--- src/rtl/instruction_decoder_v2_pkg.sv ---
// Shared definitions for the byte-serial GPU command decoder: opcodes,
// FSM state encoding and a helper for field byte counts.
package instruction_decoder_v2_pkg;

   localparam logic [7:0] OP_NOOP         = 8'h00;
   localparam logic [7:0] OP_SET_MODE     = 8'h01;
   localparam logic [7:0] OP_SET_BG_COLOR = 8'h02;
   localparam logic [7:0] OP_SET_PIXEL    = 8'h03;

   typedef enum logic [1:0] {
      ST_IDLE  = 2'd0,
      ST_ARGS  = 2'd1,
      ST_ISSUE = 2'd2
   } state_t;

   // Number of little-endian bytes needed to carry a field of the given width.
   function automatic int bytes_for(input int bits);
      return (bits + 7) / 8;
   endfunction

endpackage

--- src/rtl/instruction_decoder_v2_collector.sv ---
// Argument byte collector: shifts argument bytes into a buffer, counts them
// and times the gap between bytes of one instruction.
module instruction_decoder_v2_collector
   import instruction_decoder_v2_pkg::*;
#(
   parameter int MAXB    = 6,
   parameter int CNTW    = 3,
   parameter int TIMEOUT = 1024
) (
   input  logic              i_clk,
   input  logic              i_reset_n,
   input  logic              i_active,
   input  logic              i_shift,
   input  logic [7:0]        i_data,
   input  logic [CNTW-1:0]   i_needed,
   output logic              o_full,
   output logic              o_timeout,
   output logic [MAXB*8-1:0] o_buf_next
);

   localparam int TW = $clog2(TIMEOUT);

   logic [MAXB*8-1:0] arg_buf;
   logic [CNTW-1:0]   count;
   logic [TW-1:0]     timer;

   // Newest byte enters at the top, so after a full instruction the first
   // argument byte sits at the bottom and a short instruction sits at the top.
   assign o_buf_next = {i_data, arg_buf[MAXB*8-1:8]};
   assign o_full     = i_shift && ((count + CNTW'(1)) == i_needed);
   assign o_timeout  = i_active && !i_shift && (timer == TW'(TIMEOUT - 1));

   // Buffer, count and timer are held cleared whenever no instruction is collecting.
   always_ff @(posedge i_clk or negedge i_reset_n) begin
      if (!i_reset_n) begin
         arg_buf <= '0;
         count   <= '0;
         timer   <= '0;
      end else if (!i_active) begin
         arg_buf <= '0;
         count   <= '0;
         timer   <= '0;
      end else if (i_shift) begin
         arg_buf <= o_buf_next;
         count   <= count + CNTW'(1);
         timer   <= '0;
      end else begin
         timer   <= timer + TW'(1);
      end
   end

endmodule

--- src/rtl/instruction_decoder_v2.sv ---
// Byte-serial GPU command decoder: collects opcode + little-endian argument
// bytes from the host and issues mode / pixel commands with valid/ready.
module instruction_decoder_v2
   import instruction_decoder_v2_pkg::*;
#(
   parameter int XW       = 10,
   parameter int YW       = 10,
   parameter int CW       = 12,
   parameter int H_ACTIVE = 640,
   parameter int V_ACTIVE = 480,
   parameter int TIMEOUT  = 1024
) (
   input  logic          i_clk,
   input  logic          i_reset_n,
   input  logic          i_we,
   input  logic          i_en,
   input  logic [7:0]    i_data,
   output logic          o_ack,
   output logic          o_busy,
   output logic [7:0]    o_mode,
   output logic          o_set_mode,
   input  logic          i_mode_ready,
   output logic [XW-1:0] o_pixel_x,
   output logic [YW-1:0] o_pixel_y,
   output logic [CW-1:0] o_color,
   output logic          o_set_pixel,
   input  logic          i_pixel_ready,
   output logic          o_err_opcode,
   output logic          o_err_timeout,
   output logic          o_err_range
);

   localparam int XB   = bytes_for(XW);
   localparam int YB   = bytes_for(YW);
   localparam int CB   = bytes_for(CW);
   localparam int MAXB = XB + YB + CB;
   localparam int CNTW = $clog2(MAXB + 1);

   localparam logic [CNTW-1:0] NEED_MODE  = CNTW'(1);
   localparam logic [CNTW-1:0] NEED_BG    = CNTW'(CB);
   localparam logic [CNTW-1:0] NEED_PIXEL = CNTW'(MAXB);

   // One extra bit so a limit equal to 2**width still compares correctly.
   localparam logic [XW:0] H_LIMIT = (XW+1)'(H_ACTIVE);
   localparam logic [YW:0] V_LIMIT = (YW+1)'(V_ACTIVE);

   state_t            state;
   logic [7:0]        cur_op;
   logic [CNTW-1:0]   needed;
   logic              accept;
   logic              in_args;
   logic              shift;
   logic              arg_full;
   logic              arg_timeout;
   logic [MAXB*8-1:0] arg_buf_next;
   logic [XW-1:0]     arg_x;
   logic [YW-1:0]     arg_y;
   logic [CW-1:0]     arg_color;
   logic [7:0]        arg_mode;
   logic              out_of_range;
   logic              unused_buf;

   assign accept  = i_en && i_we && ((state == ST_IDLE) || (state == ST_ARGS));
   assign in_args = (state == ST_ARGS);
   assign shift   = accept && in_args;

   // Field positions in the buffer as it looks once the final byte has shifted in;
   // colour occupies the top bytes for both SET_PIXEL and SET_BG_COLOR.
   assign arg_x        = arg_buf_next[XW-1:0];
   assign arg_y        = arg_buf_next[XB*8 +: YW];
   assign arg_color    = arg_buf_next[(XB+YB)*8 +: CW];
   assign arg_mode     = arg_buf_next[MAXB*8-8 +: 8];
   assign out_of_range = ({1'b0, arg_x} >= H_LIMIT) || ({1'b0, arg_y} >= V_LIMIT);
   assign unused_buf   = ^arg_buf_next;

   instruction_decoder_v2_collector #(
      .MAXB    (MAXB),
      .CNTW    (CNTW),
      .TIMEOUT (TIMEOUT)
   ) u_collector (
      .i_clk      (i_clk),
      .i_reset_n  (i_reset_n),
      .i_active   (in_args),
      .i_shift    (shift),
      .i_data     (i_data),
      .i_needed   (needed),
      .o_full     (arg_full),
      .o_timeout  (arg_timeout),
      .o_buf_next (arg_buf_next)
   );

   // Decoder FSM with registered command, busy, ack and error outputs.
   always_ff @(posedge i_clk or negedge i_reset_n) begin
      if (!i_reset_n) begin
         state         <= ST_IDLE;
         cur_op        <= '0;
         needed        <= '0;
         o_ack         <= 1'b0;
         o_busy        <= 1'b0;
         o_mode        <= '0;
         o_set_mode    <= 1'b0;
         o_pixel_x     <= '0;
         o_pixel_y     <= '0;
         o_color       <= '0;
         o_set_pixel   <= 1'b0;
         o_err_opcode  <= 1'b0;
         o_err_timeout <= 1'b0;
         o_err_range   <= 1'b0;
      end else begin
         o_ack         <= accept;
         o_err_opcode  <= 1'b0;
         o_err_timeout <= 1'b0;
         o_err_range   <= 1'b0;
         case (state)
            ST_IDLE: begin
               if (accept) begin
                  case (i_data)
                     OP_NOOP: ;
                     OP_SET_MODE: begin
                        cur_op <= i_data;
                        needed <= NEED_MODE;
                        state  <= ST_ARGS;
                        o_busy <= 1'b1;
                     end
                     OP_SET_BG_COLOR: begin
                        cur_op <= i_data;
                        needed <= NEED_BG;
                        state  <= ST_ARGS;
                        o_busy <= 1'b1;
                     end
                     OP_SET_PIXEL: begin
                        cur_op <= i_data;
                        needed <= NEED_PIXEL;
                        state  <= ST_ARGS;
                        o_busy <= 1'b1;
                     end
                     default: o_err_opcode <= 1'b1;
                  endcase
               end
            end
            ST_ARGS: begin
               if (arg_full) begin
                  if (cur_op == OP_SET_MODE) begin
                     o_mode     <= arg_mode;
                     o_set_mode <= 1'b1;
                     state      <= ST_ISSUE;
                  end else if (cur_op == OP_SET_BG_COLOR) begin
                     o_pixel_x   <= '0;
                     o_pixel_y   <= '0;
                     o_color     <= arg_color;
                     o_set_pixel <= 1'b1;
                     state       <= ST_ISSUE;
                  end else if (out_of_range) begin
                     o_err_range <= 1'b1;
                     state       <= ST_IDLE;
                     o_busy      <= 1'b0;
                  end else begin
                     o_pixel_x   <= arg_x;
                     o_pixel_y   <= arg_y;
                     o_color     <= arg_color;
                     o_set_pixel <= 1'b1;
                     state       <= ST_ISSUE;
                  end
               end else if (arg_timeout) begin
                  o_err_timeout <= 1'b1;
                  state         <= ST_IDLE;
                  o_busy        <= 1'b0;
               end
            end
            ST_ISSUE: begin
               if ((o_set_mode && i_mode_ready) || (o_set_pixel && i_pixel_ready)) begin
                  o_set_mode  <= 1'b0;
                  o_set_pixel <= 1'b0;
                  state       <= ST_IDLE;
                  o_busy      <= 1'b0;
               end
            end
            default: begin
               o_set_mode  <= 1'b0;
               o_set_pixel <= 1'b0;
               state       <= ST_IDLE;
               o_busy      <= 1'b0;
            end
         endcase
      end
   end

endmodule

--- config.mk ---
export PLATFORM = ihp-sg13g2
export DESIGN_NAME = instruction_decoder_v2
export DESIGN_NICKNAME = d
export VERILOG_FILES = /design/src/rtl/instruction_decoder_v2_pkg.sv /design/src/rtl/instruction_decoder_v2_collector.sv /design/src/rtl/instruction_decoder_v2.sv
export SDC_FILE = /design/constraint.sdc
export NUM_CORES = 1
export LEC_CHECK = 0
export BUFFER_PORTS_ARGS = -buffer_cell sg13g2_buf_2
export CORE_UTILIZATION = 57
export DETAILED_ROUTE_END_ITERATION = 10
export PLACE_DENSITY_LB_ADDON = 0.2
export SYNTH_ARGS = -nofsm -noshare
export SYNTH_HDL_FRONTEND = slang
export SYNTH_SLANG_ARGS = --single-unit
--- constraint.sdc ---
create_clock -name i_clk -period 1.65 [get_ports i_clk]
set_input_delay 0.33 -clock i_clk [delete_from_list [all_inputs] [get_ports i_clk]]
set_output_delay 0.33 -clock i_clk [all_outputs]
set_load 0.005 [all_outputs]
==> reports/qor.csv, run 1 <==
stage,metric,value,unit
drt,DR iter-0 viols,208,
sta,Tmin final,1480,ps
placed_design,dpl ws,145,ps
clock_tree,CTS Buf Count,49,
clock_tree,Root Driver,buf_4,
drt,Routed Metal4 length,289,microns
clock_tree,Hold Buf Count CTS,0,
worst_setup_path,Critical R2R Launch,u_collector.count[1],
global_route,largest net degree at the start of global routing,17,
drt,antenna-violating nets left,0,
sta,Final Hold Viols,0,
sta,RSZ-0062 raised after global routing,no,
final_layout,P&R area growth vs syn,19.1,%
clock_tree,postcts setup bufs,0,
drt,drc violations,0,
final_layout,Nets,587,
worst_setup_path,Setup crit end,o_color[1],
floorplanning,Die X,159,microns
worst_setup_path,"CP delay by family, top",multiplexers,
final_layout,Register Area,0.00554,sq mm
worst_setup_path,Worst Setup Path Type,reg -> reg,
sta,final cycle utilization of the critical path,0.900,
placed_design,dpl hpwl,10600,microns
drt,vias per inst,5.82,
logic_synthesis,Netlist cell types,31,
floorplanning,Core Box Area,0.0149,sq mm
logic_synthesis,synth warn,1,
run_status,failing checks,fanout limit,
clock_tree,post-CTS sizing,0,
global_route,total track usage,0.0811,
run_status,status,finished with violations,
drt,final WL,14400,microns
worst_setup_path,Worst path depth,7,
worst_setup_path,CP peak stage delay,230,ps
pwr,Power Density,633,mW/mm^2
sta,max-fanout violation count,1,
floorplanning,die height,159,microns
sta,Rel. slew slack,0.880,
worst_setup_path,WP buf/inv,2,
worst_setup_path,"Cell Chain, Critical Path",xnor2_1 > mux2_1 > or4_1 > nor3_2 > buf_2 > buf_2 > mux2_1,
worst_hold_path,type of the worst min-delay path,in -> reg,
drt,drt pass-1 iters,4,
clock_tree,clock sink count,113,
placed_design,IO Port Bufs,60,
clock_tree,Clock Path Buffers,3,
global_route,first-pass GRT wire length,23800,microns
logic_synthesis,Post-Syn Area,0.00875,sq mm
final_layout,Util after Layout,0.698,
clock_tree,Worst-path clk slew,40,ps
sta,clock skew,13.3,ps
placed_design,routability congestion estimate,0.546,
floorplanning,Starting Density,0.587,
floorplanning,# rows,32,
floorplanning,IO Count,61,
logic_synthesis,syn_area_per_cell,20.2,sq um
final_layout,area of the multi-input gates,0.00296,sq mm
flow_run,max-cap viol count,0,
pwr,Tot Pwr,6.60,mW
clock_tree,Clock Latency Late Sink,430,ps
pwr,Leakage,343,nW
pwr,maximum vdd drop,8410,uV
sta,fmax,674,MHz
worst_setup_path,Worst setup SP type,register,
floorplanning,# Taps,0,
clock_tree,H-Tree Depth,5,
final_layout,Fill cells,681,
drt,Metal3 wire length,6420,microns
worst_setup_path,Critical Path Fanout Max,8,
global_route,initial antenna violation count,0,
worst_setup_path,slowest CP cell,dfrbpq_1,
worst_setup_path,R2R Path End,o_color[1],
drt,routed vias,3410,
global_route,vias in the first global route,3671,
worst_setup_path,Reg2Reg Depth,7,
clock_tree,CTS tree,built,
worst_setup_path,CP endpoint kind,register,
sta,final worst setup slack,166,ps
logic_synthesis,#FFs+latches synth,113,
sta,setup TNS,0,ps
drt,Metal2 wire length,7740,microns
worst_setup_path,"Arr. time, crit path",1800,ps
worst_setup_path,r2r setup slk,170,ps
sta,Final setup viols,0,
drt,WL/cell,24.7,microns
sta,Slew @ Worst Pin,300,ps
worst_setup_path,Worst setup startpoint,u_collector.count[1],
floorplanning,die area,0.0253,sq mm
final_layout,ANT cells,0,
worst_setup_path,WP data required,1960,ps
global_route,Overflow after GRT,0,
logic_synthesis,post-synthesis sequential area ratio,0.632,
logic_synthesis,Mapped Cells,433,
sta,final max-slew violation count,0,
logic_synthesis,Syn Nets,447,
final_layout,fraction of layout instances using a drive strength above 1,0.203,
==> how the worst min path moves through the flow <==
stage | startpoint | end | cells after the start
finish | i_data[7] | u_collector.arg_buf[47] | 3
global placement | o_pixel_y[9] | o_pixel_y[9] | 1
floorplan | cur_op[5] | cur_op[5] | 1
detailed placement | cur_op[7] | cur_op[7] | 1
CTS | i_data[7] | u_collector.arg_buf[47] | 3
global route | i_data[7] | u_collector.arg_buf[47] | 3
==> layout by cell type (no fill, tap or decap), drive strengths merged <==
master,synthesis,routed
buf,21,159
dfrbpq,113,113
nand2,91,91
a21oi,48,48
mux2,40,40
and2,30,30
inv,9,24
nor2,21,21
xor2,10,10
o21ai,7,7
nand2b,6,6
xnor2,6,6
nand3,6,6
nand3b,3,3
or4,3,3
a21o,3,3
nor2b,3,3
and4,2,2
nand4,2,2
nor4,2,2
or2,2,2
nor3,2,2
and3,1,1
a22oi,1,1
or3,1,1
==> worst register-to-register path, stage delays in order (launching register included) <==
cell      delay [ps]
dfrbpq_1         230
xnor2_1          120
mux2_1           170
or4_1            210
nor3_2           150
buf_2            140
buf_2            160
mux2_1           190
==> registers in the layout, indices dropped and copies added (netlist names) <==
name	count
o_ack	1
u_collector.arg_buf	40
needed	3
u_collector.count	3
u_collector.timer	10
state	2
o_err_opcode	1
o_pixel_x	10
o_err_timeout	1
o_set_pixel	1
o_color	12
o_pixel_y	10
o_mode	8
o_busy	1
o_set_mode	1
cur_op	8
o_err_range	1
==> where the power goes <==
part           internal, mW  switching [mW]
Clock                  1.46           0.854
Combinational         0.166           0.186
Sequential             3.87          0.0556
==> layer usage <==
metal   track usage  share of wire  up-vias
Metal4      0.00125          0.020        0
Metal3        0.126           0.44       48
Metal5            0              0        -
Metal2        0.207           0.54     1537
Metal1            -              -     1825
==> synthesized netlist by cell type, drive strengths merged <==
library cell | n | area, sq um
and3 | 1 | 12.7
a22oi | 1 | 10.8
nand4 | 2 | 21.8
a21o | 3 | 38.1
or2 | 2 | 18.1
nand3 | 6 | 54.4
buf | 21 | 210
xnor2 | 6 | 87.1
nor3 | 2 | 25.4
nand3b | 3 | 38.1
nor2b | 3 | 27.2
nor4 | 2 | 21.8
mux2 | 40 | 726
or3 | 1 | 12.7
inv | 9 | 49.0
xor2 | 10 | 145
and2 | 30 | 272
nor2 | 21 | 156
and4 | 2 | 29.0
nand2 | 91 | 664
nand2b | 6 | 54.4
dfrbpq | 113 | 5540
a21oi | 48 | 435
o21ai | 7 | 63.5
or4 | 3 | 43.5
==> logic make-up (layout without fill, tap and decap cells) <==
kind of cell / after synthesis / in the layout / share of synthesized area
XOR/XNOR: 16 / 16 / 0.0265
flip-flops: 113 / 113 / 0.632
multiplexers: 40 / 40 / 0.0829
buffers and inverters: 30 / 183 / 0.0296
AO/OA/AOI/OAI: 59 / 59 / 0.0626
AND/OR/NAND/NOR: 175 / 175 / 0.166
==> layout make-up <==
cell class / instances / share of cell area
clock buffer: 49 / 0.0822
clock inverter: 15 / 0.00784
inverter: 9 / 0.00470
multi-input combinational: 290 / 0.284
sequential: 113 / 0.531
timing repair buffer: 110 / 0.0902
==> stage by stage <==
stage	hold slack, ps	instance area [sq um]	instances
floorplan	254	8750	433
global placement	263	9480	522
detailed placement	266	9480	522
CTS	78.0	10400	586
global route	71.9	10400	586
finish	97.2	10400	586
Note: power is estimated with default switching activity, not from simulation.
==> run 2: changes to the inputs <==
--- a/config.mk
+++ b/config.mk
@@ -11,4 +11,5 @@
 export PLACE_DENSITY_LB_ADDON = 0.2
 export SYNTH_ARGS = -nofsm -noshare
 export SYNTH_HDL_FRONTEND = slang
+export SYNTH_HIERARCHICAL = 1
 export SYNTH_SLANG_ARGS = --single-unit
==> run 2 against run 1 <==
Effect of this change: the flow still finishes with violations (fanout limit); core utilization is 1.3 points higher; combinational power increased to 2.9 times the previous value; hold slack gained 24 ps; clock-buffer cell count is the same; sequential share of layout area is 1.3 points lower; largest power group unchanged.
==> reports/qor.csv, run 2 <==
stage,metric,value,unit
worst_setup_path,Worst setup SP type,register,
logic_synthesis,area share of the largest cell type after synthesis,0.622,
flow_run,max-cap viol count,0,
pwr,Leakage,338,nW
clock_tree,Clock Latency Late Sink,430,ps
logic_synthesis,mux contribution to synthesized area,0.137,
pwr,Power Density,749,mW/mm^2
final_layout,"most common cell after layout, fill and taps aside",dfrbpq_1,
logic_synthesis,most frequent cell after synthesis,dfrbpq_1,
sta,Final setup viols,0,
global_route,vias in the first global route,3746,
placed_design,dpl hpwl,10500,microns
sta,final max-slew violation count,0,
sta,RSZ-0062 raised after global routing,no,
clock_tree,Worst-path clk slew,40,ps
logic_synthesis,Mapped Cells,417,
worst_setup_path,Worst setup startpoint,state[0],
global_route,largest net degree at the start of global routing,17,
clock_tree,Clock Path Buffers,3,
sta,setup TNS,0,ps
worst_setup_path,Critical R2R Launch,state[0],
sta,final worst setup slack,197,ps
worst_setup_path,Critical Path Fanout Max,8,
worst_setup_path,WP data required,1960,ps
final_layout,max reg flops,40,
clock_tree,Root Driver,buf_4,
drt,antenna-violating nets left,0,
clock_tree,post-CTS sizing,0,
clock_tree,H-Tree Depth,5,
worst_setup_path,Reg2Reg Depth,7,
pwr,Tot Pwr,8.01,mW
logic_synthesis,XOR/XNOR Fraction of Synth Area,0.0163,
drt,DR iter-0 viols,153,
worst_setup_path,"Arr. time, crit path",1760,ps
worst_setup_path,CP endpoint kind,register,
floorplanning,# rows,32,
clock_tree,clock sink count,113,
worst_setup_path,"Cell Chain, Critical Path",inv_1 > nor3_2 > buf_1 > buf_1 > buf_1 > mux2_1 > and2_1,
drt,vias per inst,5.82,
final_layout,Final Non-Filler Cells,576,
logic_synthesis,Post-Syn Area,0.00890,sq mm
clock_tree,CTS tree,built,
worst_hold_path,hold_sp,i_data[2],
final_layout,fraction of layout instances using a drive strength above 1,0.229,
final_layout,Largest Register,u_collector/arg_buf,
clock_tree,Hold Buf Count CTS,0,
drt,routed vias,3351,
logic_synthesis,post-synthesis compound-gate area fraction,0.0351,
drt,final WL,14600,microns
drt,WL/cell,25.3,microns
logic_synthesis,synth warn,4,
placed_design,dpl ws,-38.9,ps
final_layout,Nets,577,
run_status,failing checks,fanout limit,
logic_synthesis,"top cells by area, synth","dfrbpq_1 62%, mux2_1 14%, and2_1 5.6%, o21ai_1 2.7%, nand2_1 2.4%",
floorplanning,IO Count,61,
logic_synthesis,Synth area leader,dfrbpq_1,
sta,Final Hold Viols,0,
floorplanning,Die X,160,microns
clock_tree,postcts setup bufs,0,
global_route,initial antenna violation count,0,
worst_hold_path,type of the worst min-delay path,in -> reg,
logic_synthesis,Syn Nets,431,
final_layout,Util after Layout,0.711,
global_route,first-pass GRT wire length,24000,microns
clock_tree,CTS Buf Count,49,
logic_synthesis,ys flop type,dfrbpq_1,
worst_setup_path,slowest CP cell,buf_1,
sta,Slew @ Worst Pin,250,ps
logic_synthesis,#FFs+latches synth,113,
placed_design,IO Port Bufs,60,
global_route,Overflow after GRT,0,
floorplanning,Starting Density,0.592,
sta,max-fanout violation count,1,
worst_hold_path,worst hold stages,2,
sta,Tmin final,1450,ps
pwr,maximum vdd drop,12800,uV
worst_setup_path,r2r setup slk,200,ps
final_layout,P&R area growth vs syn,20.1,%
logic_synthesis,Netlist cell types,30,
logic_synthesis,Commonest cells post-synth,"113 x dfrbpq_1, 67 x mux2_1, 55 x and2_1",
sta,fmax,688,MHz
worst_setup_path,R2R Path End,u_collector/arg_buf[28],
sta,final cycle utilization of the critical path,0.881,
drt,drc violations,0,
logic_synthesis,largest family of logic cells by synthesized area,simple AND/OR/NAND/NOR gates,
final_layout,ANT cells,0,
logic_synthesis,syn_area_per_cell,21.3,sq um
worst_hold_path,Worst Hold End,o_color[10],
worst_setup_path,Most Frequent Cell on Critical Path,buf_1,
logic_synthesis,post-synthesis sequential area ratio,0.622,
run_status,status,finished with violations,
floorplanning,die area,0.0256,sq mm
final_layout,biggest regs,"u_collector/arg_buf: 40 flops, o_color: 12 flops",
placed_design,cell total after placement,512,
floorplanning,Core Box Area,0.0150,sq mm
logic_synthesis,Simple-Gate Fraction of Synth Area,0.145,
worst_setup_path,Worst Setup Path Type,reg -> reg,
floorplanning,# Taps,0,
floorplanning,die height,160,microns
sta,clock skew,10.9,ps
sta,Rel. slew slack,0.900,
final_layout,most frequent cells in the layout,"113 x dfrbpq_1, 67 x mux2_1, 66 x buf_2",
global_route,total track usage,0.0814,
drt,drt pass-1 iters,4,
worst_setup_path,CP peak stage delay,260,ps
placed_design,routability congestion estimate,0.505,
==> run 2: cell type report <==
class / instances / area [sq um]
clock buffers: 49 / 856
clock inverters: 15 / 81.6
fillers: 698 / 4350
inverters: 27 / 147
multi-input cells: 251 / 2980
flip-flops and latches: 113 / 5540
repair buffers: 121 / 1090
==> run 2: cells by family after synthesis <==
logic type | count (synthesis)
DFF | 113
AOI/OAI and AO/OA | 33
and+or+nand+nor | 141
muxes | 67
xor gates and xnor gates | 10
buffers and inverters | 53
==> run 2: critical path, delay by kind of cell (launching register included) <==
kind                   cells  cell delay (ps)
multiplexers               1              210
buffers and inverters      4              730
AND/OR/NAND/NOR            2              210
flip-flops                 1              180
==> run 2: metrics by stage <==
step	hold WS, ps	cell area [sq um]
CTS	111	10700
finish	121	10700
floorplan	255	8940
global placement	264	9750
global route	91.6	10700
detailed placement	267	9750
==> run 2: worst max path at each step <==
stage                                         end  cells past startpoint  slack (ps)
after global placement               o_pixel_y[2]                     12          -1
after global routing                 o_pixel_y[3]                     11         0.5
after floorplan                         o_mode[0]                      9         -30
final                     u_collector/arg_buf[28]                      7         200
after CTS                            o_pixel_y[7]                     11         160
after detailed placement             o_pixel_y[3]                     12         -40
==> run 2: power breakdown <==
part / switching (mW) / total [mW] / internal [mW]
clock: 0.849 / 2.31 / 1.46
sequential: 0.250 / 4.67 / 4.42
combinational: 0.444 / 1.02 / 0.578
==> run 2: per-layer routing <==
| metal | global-route usage | vias to the layer above | routed length, microns |
|---|---|---|---|
| Metal1 | - | 1781 | - |
| Metal2 | 0.203 | 1538 | 7810 |
| Metal3 | 0.131 | 32 | 6580 |
| Metal4 | 0 | 0 | 173 |
| Metal5 | 0 | - | 0 |
